### src/rtl/wb_stage_buffer_if.sv
// Handshake and writeback bundle between the memory stage, the writeback
// buffer and the register file.
interface wb_stage_buffer_if #(
    parameter int DATA_W     = 32,
    parameter int REG_ADDR_W = 4
);
    logic                  in_valid;
    logic                  in_ready;
    logic                  in_wb_en;
    logic                  in_mem_r_en;
    logic [DATA_W-1:0]     in_alu_result;
    logic [DATA_W-1:0]     in_mem_data;
    logic [REG_ADDR_W-1:0] in_dest;
    logic                  wb_en;
    logic [DATA_W-1:0]     wb_value;
    logic [REG_ADDR_W-1:0] write_src_reg;
    logic                  fwd_valid;
    logic [REG_ADDR_W-1:0] fwd_dest;

    // Memory-stage / register-file side
    modport master (
        output in_valid, in_wb_en, in_mem_r_en, in_alu_result, in_mem_data, in_dest,
        input  in_ready, wb_en, wb_value, write_src_reg, fwd_valid, fwd_dest
    );

    // Writeback buffer side
    modport slave (
        input  in_valid, in_wb_en, in_mem_r_en, in_alu_result, in_mem_data, in_dest,
        output in_ready, wb_en, wb_value, write_src_reg, fwd_valid, fwd_dest
    );
endinterface

### src/rtl/wb_stage_buffer.sv
// Two-entry writeback buffer: captures completed instructions from the memory
// stage and presents one register-file write per cycle.
module wb_stage_buffer #(
    parameter int DATA_W     = 32,
    parameter int REG_ADDR_W = 4,
    parameter int CNT_W      = 32
) (
    input  logic                 clk,
    input  logic                 rst,
    input  logic                 flush,
    input  logic                 wb_hold,
    output logic [CNT_W-1:0]     retired_count,
    wb_stage_buffer_if.slave     bus
);
    localparam logic [REG_ADDR_W-1:0] PC_REG = {REG_ADDR_W{1'b1}};

    logic                  r_entWbEn  [2];
    logic [REG_ADDR_W-1:0] r_entDest  [2];
    logic [DATA_W-1:0]     r_entValue [2];
    logic                  r_rdPtr;
    logic                  r_wrPtr;
    logic [1:0]            r_count;
    logic [CNT_W-1:0]      r_retired;

    logic                  w_notEmpty;
    logic                  w_ready;
    logic                  w_accept;
    logic                  w_drain;
    logic                  w_headWbEn;
    logic [REG_ADDR_W-1:0] w_headDest;
    logic [DATA_W-1:0]     w_headValue;
    logic [DATA_W-1:0]     w_inValue;

    assign w_notEmpty  = (r_count != 2'd0);
    assign w_ready     = (r_count != 2'd2);
    assign w_accept    = bus.in_valid & w_ready;
    assign w_drain     = w_notEmpty & ~wb_hold;
    assign w_inValue   = bus.in_mem_r_en ? bus.in_mem_data : bus.in_alu_result;
    assign w_headWbEn  = r_entWbEn[r_rdPtr];
    assign w_headDest  = r_entDest[r_rdPtr];
    assign w_headValue = r_entValue[r_rdPtr];

    always_ff @(posedge clk or negedge rst) begin
        if (!rst) begin
            for (int i = 0; i < 2; i++) begin
                r_entWbEn[i]  <= 1'b0;
                r_entDest[i]  <= '0;
                r_entValue[i] <= '0;
            end
            r_rdPtr   <= 1'b0;
            r_wrPtr   <= 1'b0;
            r_count   <= 2'd0;
            r_retired <= '0;
        end else if (flush) begin
            // Retired count deliberately untouched: flushed entries never retired
            r_rdPtr <= 1'b0;
            r_wrPtr <= 1'b0;
            r_count <= 2'd0;
        end else begin
            if (w_accept) begin
                r_entWbEn[r_wrPtr]  <= bus.in_wb_en;
                r_entDest[r_wrPtr]  <= bus.in_dest;
                r_entValue[r_wrPtr] <= w_inValue;
                r_wrPtr             <= ~r_wrPtr;
            end
            if (w_drain) begin
                r_rdPtr   <= ~r_rdPtr;
                r_retired <= r_retired + CNT_W'(1);
            end
            r_count <= r_count + {1'b0, w_accept} - {1'b0, w_drain};
        end
    end

    // The PC has no register-file slot, so its writes are dropped but still drain
    assign bus.wb_en         = w_notEmpty & w_headWbEn & ~wb_hold & (w_headDest != PC_REG);
    assign bus.wb_value      = w_headValue;
    assign bus.write_src_reg = w_headDest;
    assign bus.fwd_valid     = w_notEmpty & w_headWbEn;
    assign bus.fwd_dest      = w_headDest;
    assign bus.in_ready      = w_ready;
    assign retired_count     = r_retired;
endmodule

### src/flat_wrapper.sv
// flat-port wrapper written by rule: the top's interface ports become plain ports
module wb_stage_buffer_flat 
#(
    parameter int DATA_W     = 32,
    parameter int REG_ADDR_W = 4,
    parameter int CNT_W      = 32
)
  (clk, rst, flush, wb_hold, retired_count, bus_in_valid, bus_in_wb_en, bus_in_mem_r_en, bus_in_alu_result, bus_in_mem_data, bus_in_dest, bus_in_ready, bus_wb_en, bus_wb_value, bus_write_src_reg, bus_fwd_valid, bus_fwd_dest);
  wb_stage_buffer_if #(.DATA_W(DATA_W), .REG_ADDR_W(REG_ADDR_W)) bus_i ();
  input  logic clk;
  input  logic rst;
  input  logic flush;
  input  logic wb_hold;
  output logic [CNT_W-1:0] retired_count;
  input wire logic [$bits(bus_i.in_valid)-1:0] bus_in_valid;
  input wire logic [$bits(bus_i.in_wb_en)-1:0] bus_in_wb_en;
  input wire logic [$bits(bus_i.in_mem_r_en)-1:0] bus_in_mem_r_en;
  input wire logic [$bits(bus_i.in_alu_result)-1:0] bus_in_alu_result;
  input wire logic [$bits(bus_i.in_mem_data)-1:0] bus_in_mem_data;
  input wire logic [$bits(bus_i.in_dest)-1:0] bus_in_dest;
  output wire logic [$bits(bus_i.in_ready)-1:0] bus_in_ready;
  output wire logic [$bits(bus_i.wb_en)-1:0] bus_wb_en;
  output wire logic [$bits(bus_i.wb_value)-1:0] bus_wb_value;
  output wire logic [$bits(bus_i.write_src_reg)-1:0] bus_write_src_reg;
  output wire logic [$bits(bus_i.fwd_valid)-1:0] bus_fwd_valid;
  output wire logic [$bits(bus_i.fwd_dest)-1:0] bus_fwd_dest;
  assign bus_i.in_valid = bus_in_valid;
  assign bus_i.in_wb_en = bus_in_wb_en;
  assign bus_i.in_mem_r_en = bus_in_mem_r_en;
  assign bus_i.in_alu_result = bus_in_alu_result;
  assign bus_i.in_mem_data = bus_in_mem_data;
  assign bus_i.in_dest = bus_in_dest;
  assign bus_in_ready = bus_i.in_ready;
  assign bus_wb_en = bus_i.wb_en;
  assign bus_wb_value = bus_i.wb_value;
  assign bus_write_src_reg = bus_i.write_src_reg;
  assign bus_fwd_valid = bus_i.fwd_valid;
  assign bus_fwd_dest = bus_i.fwd_dest;
  wb_stage_buffer #(.DATA_W(DATA_W), .REG_ADDR_W(REG_ADDR_W), .CNT_W(CNT_W)) u_core (.clk(clk), .rst(rst), .flush(flush), .wb_hold(wb_hold), .retired_count(retired_count), .bus(bus_i));
endmodule
### config.mk
export PLATFORM = asap7
export DESIGN_NAME = wb_stage_buffer_flat
export DESIGN_NICKNAME = d
export VERILOG_FILES = /design/src/rtl/wb_stage_buffer_if.sv /design/src/rtl/wb_stage_buffer.sv /design/src/flat_wrapper.sv
export SDC_FILE = /design/constraint.sdc
export NUM_CORES = 1
export LEC_CHECK = 0
export ABC_AREA = 1
export BUFFER_PORTS_ARGS = -buffer_cell BUFx2_ASAP7_75t_R
export CAP_MARGIN = 20
export CORE_UTILIZATION = 55
export CORNER = WC
export CTS_BUF_LIST = BUFx4_ASAP7_75t_R BUFx8_ASAP7_75t_R
export DETAILED_ROUTE_END_ITERATION = 16
export GPL_TIMING_DRIVEN = 1
export PLACE_DENSITY_LB_ADDON = 0.2
export SLEW_MARGIN = 25
export SYNTH_ARGS = -nofsm -noshare
export SYNTH_HDL_FRONTEND = slang
export SYNTH_SLANG_ARGS = --single-unit
### constraint.sdc
# times in ps, capacitances in fF
create_clock -name clk -period 400 [get_ports clk]
set_input_delay 20 -clock clk [delete_from_list [all_inputs] [get_ports clk]]
set_output_delay 20 -clock clk [all_outputs]
set_load 0.5 [all_outputs]
# Yosys cells after proc, flatten, opt, wreduce, memory -nomap -nowiden
# Index checks and enable logic that the tools add are counted.
[word_totals] regBits=110 latch_bits=0 ram_bits=0 rom_bits=0 input_bits=75 out_inout_bits=75 memories=0
[op_classes] add_sub_neg=3 n_mul=0 n_div=0 magnitude_cmp=3 n_eq_ne=2 shift=0 n_mux=24 bitwise=11 reduce_logical=6
[ops] operator="2-to-1 mux 32 bit" count=5
[ops] operator="bitwise mux 64 bit" count=1
[ops] operator="adder 32 x 1 -> 32 bit, second input constant" count=1
[ops] operator="demux 32 bit (select 1 bit)" count=1
[ops] operator="2-to-1 mux 4 bit" count=4
[ops] operator="bitwise mux 8 bit" count=1
[ops] operator="2-to-1 mux 1 bit" count=8
[ops] operator="nonzero test 2 bit" count=3
[ops] operator="bitwise AND 1 bit" count=5
[ops] operator="demux 4 bit (select 1 bit)" count=1
[ops] operator=">= comparator 2 bit, second input constant" count=2
[ops] operator="inequality test 4 bit, second input constant" count=1
[ops] operator="NOT 1 bit" count=4
[ops] operator="NOT 1 -> 2 bit" count=2
[ops] operator="AND reduction 2 bit" count=2
[ops] operator="adder 2 x 1 -> 2 bit" count=1
[ops] operator="bitwise mux 2 bit" count=1
[ops] operator="< comparator 2 x 1 -> 1 bit, second input constant" count=1
[ops] operator="2-to-1 mux 2 bit" count=1
[ops] operator="inequality test 2 bit, second input constant" count=1
[ops] operator="subtractor 2 x 1 -> 2 bit" count=1
[ops] operator="demux 1 bit (select 1 bit)" count=1
[ops] operator="logical AND 1 bit" count=1

# Depth between registers and ports, before layout
# Gate-level depths: netlist of the first run.
[logic_depth] depth_word=7 depth_mapped=8

# Worst setup path after synthesis of the first run
# OpenSTA, ideal clock, no wires.
[synth_timing] kind="flip-flop to flip-flop" start="register u_core.r_count[0]" end="register u_core.r_retired[21], in the netlist u_core.retired_count[21]" setup_time_ps=34.2 arrival_time_ps=350.8 required_time_ps=365.8 setup_slack_ps=15.0 stages_incl_launch_ff=6 synth_period_minus_slack_ps=385.0 cell_sequence="DFFASRHQNx1 AOI211x1 BUFx6f NAND2x2 NOR2x2 XOR2x2"
[synth_via] elab_chain_len=3
[synth_rtl] element="start: declaration" line_no="wb_stage_buffer.sv:22" source="logic [1:0] r_count;"
[synth_rtl] element="start signal: assignment" line_no="wb_stage_buffer.sv:70" source="r_count <= r_count + {1'b0, w_accept} - {1'b0, w_drain};"
[synth_rtl] element="nonzero test 2 bit" line_no="wb_stage_buffer.sv:34" source="assign w_notEmpty = (r_count != 2'd0);"
[synth_rtl] element="bitwise AND 1 bit" line_no="wb_stage_buffer.sv:37" source="assign w_drain = w_notEmpty & ~wb_hold;"
[synth_rtl] element="AND reduction 2 bit (no source line)"
[synth_rtl] element="end signal: assignment" line_no="wb_stage_buffer.sv:68" source="r_retired <= r_retired + CNT_W'(1);"
[synth_rtl] element="end: declaration" line_no="wb_stage_buffer.sv:23" source="logic [CNT_W-1:0] r_retired;"
# Every way passes these cells.
# A chain may end at the register's enable or synchronous reset.

# Worst setup path after layout of the first run
[layout_timing] start="register u_core.r_rdPtr" end="output port bus_wb_value[22]"
[layout_via] elab_chain_len=4
[layout_rtl] element="start: declaration" line_no="wb_stage_buffer.sv:20" source="logic r_rdPtr;"
[layout_rtl] element="start signal: assignment" line_no="wb_stage_buffer.sv:67" source="r_rdPtr <= ~r_rdPtr;"
[layout_rtl] element="NOT 1 -> 2 bit (not written as such)" line_no="wb_stage_buffer.sv:41" source="assign w_headValue = r_entValue[r_rdPtr];"
[layout_rtl] element="2-to-1 mux 32 bit (not written as such) (3 in a row)" line_no="wb_stage_buffer.sv:41"
[layout_rtl] element="end: declaration" line_no="flat_wrapper.sv:23" source="output wire logic [$bits(bus_i.wb_value)-1:0] bus_wb_value;"
# Every way passes these cells. The select of a mux whose other input is x is not followed.

==> flow_summary.ini, run 1 <==
[job]
max_cap_violations = 0

[hold_path]
min_path_cells = 5
hold_class = input pin to register
hold_path_end = u_core.r_entValue[26]$_DFFE_PN0P_
min_from = bus_in_mem_data[26]

[sta]
finalHoldViolations = 0
setup_ws_ps = -15.1
worst_pin_slew_ps = 136
finalHoldWorstSlack_ps = 2.66
rsz0062_at_grt = yes
setup_viol = 21
fin_crit_sh_pct = 104
fin_skew_ps = 7.96
slew_headroom_pct = 57.4
period_minus_slack_ps = 415
tns_ps = -121
max_freq_ghz = 2.41
drv_slew = 0

[die]
start_util_pct = 56.1
core_um2 = 169
die_w_um = 15.1
fp.dieArea_um2 = 229
io_pins = 150
num_rows = 48
die_h_um = 15.1

[power_and_ir_drop]
seqPwrFrac_pct = 45.9
power_frac_comb_pct = 35.0
switchingPower_w = 0.000235
power.leakage_nw = 1290
clock_power_share_pct = 19.1
peakVddDrop_v = 0.00211
powerDensity_nw_per_um2 = 5770
switching_share_pct = 33.3
p_int_w = 0.000470

[placement]
dp_hpwl_um = 1300
dpl.cell_count = 1041
dpl_cell_area_um2 = 112
gp_congestion = 0.559
io_buffer_count = 149

[critical_path]
end_kind = output pin
startpoint_type = register
rr_worst_depth = 7
timing.rr.end = u_core.r_entValue[47]$_DFFE_PN0P_
cp_slowest_cell = DFFASRHQNx1
cpPeakStageDelay_ps = 94
required_ps = 380
reg2reg_from = u_core.r_count[1]$_DFF_PN0_
path_cells = BUFx6f, BUFx16f, NOR2x1, AO21x1, BUFx2
cp_data_arrival_time_ps = 395
crit_family = buffers and inverters
worstPathMaxFanout = 56
reg2reg_slack_ps = 0.4
critical_path_buf_inv_count = 3
critical_path_class = register to output pin

[drt]
wirelength_um = 1850
drtPass1Iterations = 4
wl_per_cell_um = 1.60
dr_total_vias = 6976
viasPerCell = 6.01
route.detailed.drc = 0
drt_iter0_drc = 96
antenna_left = 0

[yosys]
synth_area_leaders = DFFASRHQNx1 44%, NOR2x1 14%, AO21x1 7.5%, AOI21x1 6.0%, INVx1 4.7%
synth_ff_type = DFFASRHQNx1
ys_ff_latch = 110
syn_inst = 703
synth_area_per_cell_um2 = 0.135
yosys.area.top_type = DFFASRHQNx1
async_reset_ff_share_pct = 100
yosysSeqAreaShare_pct = 43.9
netlist.area_leader.share_pct = 43.9
ys_warn_count = 1
synth.distinct_cells = 32
synth_area_um2 = 95.0

[clock_tree]
cts-root-buf = BUFx4
clkTransAtPathRegs_ps = 43
max-clock-path-buffers = 2
htreeDepth = 3
cts-buffers-inserted = 9
cts.sinks = 110
clk_latency_ps = 99
cts_tree = done

[run_status]
violations = setup timing
status = finished, violations left

[layout]
final_common_cell = BUFx2
area_growth_pct = 28.6
insertedDiodeCount = 0
final_cell_mix = 241 x BUFx2, 142 x NOR2x1, 110 x DFFASRHQNx1, 110 x TIEHIx1, 101 x INVx1
post-route-util_pct = 72.2
nets = 1134
design_area_um2 = 122
final_cells = 1160
drive_gt1_share_pct = 39.2

[grt]
grt_pass1_vias = 6742
top_usage_layer = M2
use_m2_pct = 22.7
overflow = 0
grt_util_m3_pct = 20.1
grt_usage_pct = 10.1
grt_pass1_wl_um = 3070
grt_max_degree = 65
grt_util_m4_pct = 3.83
==> area by class of cell <==
type / count / area, um^2
Clock buffer: 13 / 1.47
Clock inverter: 3 / 0.219
Fill cell: 902 / 47.1
Inverter: 106 / 4.86
Multi-Input combinational cell: 451 / 45.4
Sequential cell: 110 / 41.7
Tap cell: 96 / 2.80
Tie cell: 110 / 4.81
Timing Repair Buffer: 271 / 21.0
==> how the worst max path moves through the flow <==
stage,startpoint,end,slack [ps],depth (start not counted)
2_1_floorplan,u_core.r_count[0]$_DFF_PN0_,u_core.retired_count[21]$_DFFE_PN0P_,15,5
3_3_place_gp,u_core.retired_count[8]$_DFFE_PN0P_,u_core.retired_count[31]$_DFFE_PN0P_,14,6
3_5_place_dp,u_core.retired_count[8]$_DFFE_PN0P_,u_core.retired_count[31]$_DFFE_PN0P_,13,6
4_1_cts,u_core.r_rdPtr$_DFFE_PN0P_,bus_wb_en,-15,7
5_1_grt,u_core.r_rdPtr$_DFFE_PN0P_,bus_wb_en,-30,6
6_report,u_core.r_rdPtr$_DFFE_PN0P_,bus_wb_value[22],-15,5
==> state kept, by name, indices dropped and copies added (netlist names) <==
register,cells
u_core.r_rdPtr,1
u_core.r_entValue,64
u_core.r_entWbEn,2
u_core.retired_count,32
u_core.r_wrPtr,1
u_core.r_count,2
u_core.r_entDest,8
==> cell families (layout without fill, tap and decap cells) <==
logic type | Yosys count | after routing | synth area share [%]
AOI/OAI and AO/OA | 162 | 162 | 17.1
xor gates and xnor gates | 20 | 20 | 3.42
buffers and inverters | 141 | 393 | 8.81
DFF | 110 | 110 | 43.9
other | 1 | 110 | 0.0460
and+or+nand+nor | 269 | 269 | 26.8
==> tightest hold or removal path: stages <==
cell and delay [ps]:
BUFx2 23, INVx1 9, AO21x1 33, AND2x2 32, AOI21x1 11
==> power by group through the flow <==
| stage | Combinational (W) | Sequential (W) | Clock (W) |
|---|---|---|---|
| floorplan | 0.000159 | 0.000326 | 0 |
| global placement | 0.000220 | 0.000329 | 0 |
| detailed placement | 0.000221 | 0.000330 | 0 |
| CTS | 0.000241 | 0.000323 | 0.000136 |
| global route | 0.000262 | 0.000328 | 0.000143 |
| finish | 0.000247 | 0.000324 | 0.000135 |
==> routing by layer <==
layer / routed length (um) / share of wire (%)
M2: 686 / 37
M3: 886 / 48
M4: 184 / 9.9
M5: 96 / 5.2
M6: 0 / 0
M7: 0 / 0
==> stage by stage <==
stage	setup slack [ps]	total power [W]
5_1_grt	-30.5	0.000734
6_report	-15.1	0.000706
2_1_floorplan	15.0	0.000485
4_1_cts	-14.7	0.000700
3_3_place_gp	14.2	0.000549
3_5_place_dp	13.3	0.000551
==> timing repair <==
item | CTS | global route
setup buffers | 8 | 7
hold buffers | 83 | 5
endpoints found under the setup margin | 42 | 55
pin swaps | 3 | 1
endpoints found under the hold margin | 95 | 9
==> cells in the mapped netlist (4+ instances only) <==
library cell,number
BUFx3,10
AOI21x1,49
XOR2x2,17
NOR2x2,13
AND3x1,12
NAND2x2,8
AND2x2,45
BUFx2,17
NOR2x1,150
AO21x1,81
AND4x1,4
INVx1,102
NAND2x1,30
DFFASRHQNx1,110
AO21x2,28
Power figures use the tool's default switching activity.
==> inputs of run 2 (changes only) <==
--- a/config.mk
+++ b/config.mk
@@ -8,7 +8,9 @@
 export ABC_AREA = 1
 export BUFFER_PORTS_ARGS = -buffer_cell BUFx2_ASAP7_75t_R
 export CAP_MARGIN = 20
-export CORE_UTILIZATION = 55
+export CELL_PAD_IN_SITES_DETAIL_PLACEMENT = 2
+export CELL_PAD_IN_SITES_GLOBAL_PLACEMENT = 2
+export CORE_UTILIZATION = 37
 export CORNER = WC
 export CTS_BUF_LIST = BUFx4_ASAP7_75t_R BUFx8_ASAP7_75t_R
 export DETAILED_ROUTE_END_ITERATION = 16
==> run 2 against run 1 <==
The run still ends with setup timing unresolved. Non-clock buffer count grew 18. Combinational power grew 9.7%. Core utilization shrank 22 points. Critical endpoint is now bus_wb_en. Clock skew shrank 0.37 ps. Clock power is essentially flat. Global-route usage shrank 1.2 points. Largest power group unchanged. Clock-buffer cell count shrank 3.
==> flow_summary.ini, run 2 (same netlist as run 1, synthesis figures left out) <==
[run_status]
status = finished, violations left
violations = setup timing

[placement]
place_ws_ps = 16.8
gp_congestion = 0.535
dpl_cell_area_um2 = 113
dp_hpwl_um = 1580
dpl.cell_count = 1066
io_buffer_count = 149

[sta]
worst_pin_slew_ps = 166
finalHoldViolations = 0
setup_ws_ps = -48.2
period_minus_slack_ps = 448
rsz0062_at_grt = yes
fin_skew_ps = 7.59
fin_crit_sh_pct = 112
max_freq_ghz = 2.23
finalHoldWorstSlack_ps = 1.98
slew_headroom_pct = 48.1
drv_slew = 0
setup_viol = 41

[critical_path]
end_kind = output pin
crit_family = flip-flops
cp_data_arrival_time_ps = 428
cpPeakStageDelay_ps = 125
worstPathMaxFanout = 4
cp_slowest_cell = DFFASRHQNx1
critical_path_buf_inv_count = 2
path_cells = BUFx3, AND2x4, AOI21x1, AND4x1, NOR2x1, BUFx3
required_ps = 380
crit_top_cell = BUFx3
critical_path_class = register to output pin
startpoint_type = register

[die]
core_um2 = 255
io_pins = 150
die_h_um = 18.0
fp.dieArea_um2 = 325
die_w_um = 18.0
start_util_pct = 37.3
num_rows = 59

[power_and_ir_drop]
p_int_w = 0.000476
power.leakage_nw = 1380
switchingPower_w = 0.000257
clock_power_share_pct = 18.7
peakVddDrop_v = 0.00205
power_frac_comb_pct = 37.0
seqPwrFrac_pct = 44.4
switching_share_pct = 35.0
powerDensity_nw_per_um2 = 5800

[drt]
wl_per_cell_um = 2.02
viasPerCell = 6.04
drt_iter0_drc = 92
drtPass1Iterations = 3
wirelength_um = 2420
dr_total_vias = 7245
route.detailed.drc = 0
antenna_left = 0

[grt]
overflow = 0
grt_max_degree = 65
grt_pass1_vias = 7243
grt_usage_pct = 8.98
grt_pass1_wl_um = 3710

[clock_tree]
max-clock-path-buffers = 2
cts.sinks = 110
clk_latency_ps = 101
htreeDepth = 3
cts_tree = done
clkTransAtPathRegs_ps = 49
cts-root-buf = BUFx4
cts-buffers-inserted = 9

[layout]
fillCellCount = 1810
insertedDiodeCount = 0
final_cells = 1200
largest-register = u_core.r_entValue
design_area_um2 = 127
final_common_cell = BUFx2
final_cell_mix = 234 x BUFx2, 138 x NOR2x1, 110 x DFFASRHQNx1, 110 x TIEHIx1, 102 x INVx1
nets = 1152
drive_gt1_share_pct = 40.6
largest_register_ffs = 64
area_growth_pct = 33.2

[hold_path]
hold_class = input pin to register

[job]
max_cap_violations = 0
-- run 2: cell count changes in the layout (fill, tap and decap cells not counted), moves of 2 or more --
cell / change
INVx2: -3
INVx3: +2
AND2x4: +4
INVx6: +3
BUFx3: +14
NOR2x1: -4
BUFx4: -3
AND2x2: -4
NOR2x2: +4
BUFx12f: +9
BUFx5: +2
BUFx2: -7
-- run 2: path summary, 6_finish.rpt --
kind / startpoint / endpoint / slack, ps / cells past startpoint
worst max-delay path: u_core.r_rdPtr$_DFFE_PN0P_ / bus_wb_en / -48 / 6
worst min-delay path: bus_in_mem_data[24] / u_core.r_entValue[56]$_DFFE_PN0P_ / 2 / 5
worst max register to register: u_core.r_count[1]$_DFF_PN0_ / u_core.r_entValue[52]$_DFFE_PN0P_ / 7 / 7
worst min register to register: u_core.r_entValue[7]$_DFFE_PN0P_ / u_core.r_entValue[7]$_DFFE_PN0P_ / 84 / 1
max in group asynchronous: rst / u_core.r_entValue[28]$_DFFE_PN0P_ / 309 / 5
min in group asynchronous: rst / u_core.r_entValue[31]$_DFFE_PN0P_ / 9 / 5
-- run 2: power groups by stage --
stage               sequential, W  clock [W]  combinational, W
floorplan                0.000326          0          0.000159
global placement         0.000329          0          0.000227
detailed placement       0.000330          0          0.000230
CTS                      0.000326   0.000138          0.000267
global route             0.000330   0.000146          0.000288
finish                   0.000326   0.000137          0.000271
-- run 2: stage by stage --
step           TNS (ps)  total power [W]  util (%)
2_1_floorplan         0         0.000485         -
4_1_cts            -968         0.000730      49.2
6_report          -1246         0.000734      49.7
5_1_grt           -2020         0.000764      49.7
3_5_place_dp          0         0.000560      44.4
3_3_place_gp          0         0.000556      44.4
-- run 2: cell type report --
| class | instances | area, um^2 | share of cell area, % |
|---|---|---|---|
| clock buffers | 10 | 1.09 | 0.864 |
| multi-input cells | 451 | 45.9 | 36.3 |
| inverters | 106 | 4.87 | 3.85 |
| clock inverters | 6 | 0.554 | 0.438 |
| flip-flops and latches | 110 | 41.7 | 32.9 |
| repair buffers | 289 | 24.2 | 19.1 |
| well taps | 118 | 3.44 | 2.72 |
| tie cells | 110 | 4.81 | 3.80 |
-- run 2: what timing repair did --
item | 4_1_cts | 5_1_grt
setup buffers | 9 | 8
hold buffers | 95 | 1
endpoints found under the hold margin | 122 | 1
pin swaps | 1 | 6
endpoints found under the setup margin | 42 | 93
cloned | 5 | 2
-- run 2: routing by layer --
| metal | track usage (%) | routed length [um] | part of all wire (%) | up-vias |
|---|---|---|---|---|
| M1 | - | - | - | 2795 |
| M2 | 20.3 | 957 | 40 | 4051 |
| M3 | 18.9 | 1230 | 51 | 308 |
| M4 | 2.49 | 168 | 6.9 | 91 |
| M5 | 2.09 | 70 | 2.9 | 0 |
| M6 | 0 | 0 | 0 | 0 |
| M7 | 0 | 0 | 0 | - |
-- run 2: worst min-delay path, stage by stage --
cell	delay, ps
BUFx2	23
INVx1	10
AO21x1	31
NOR2x1	18
AO21x2	31
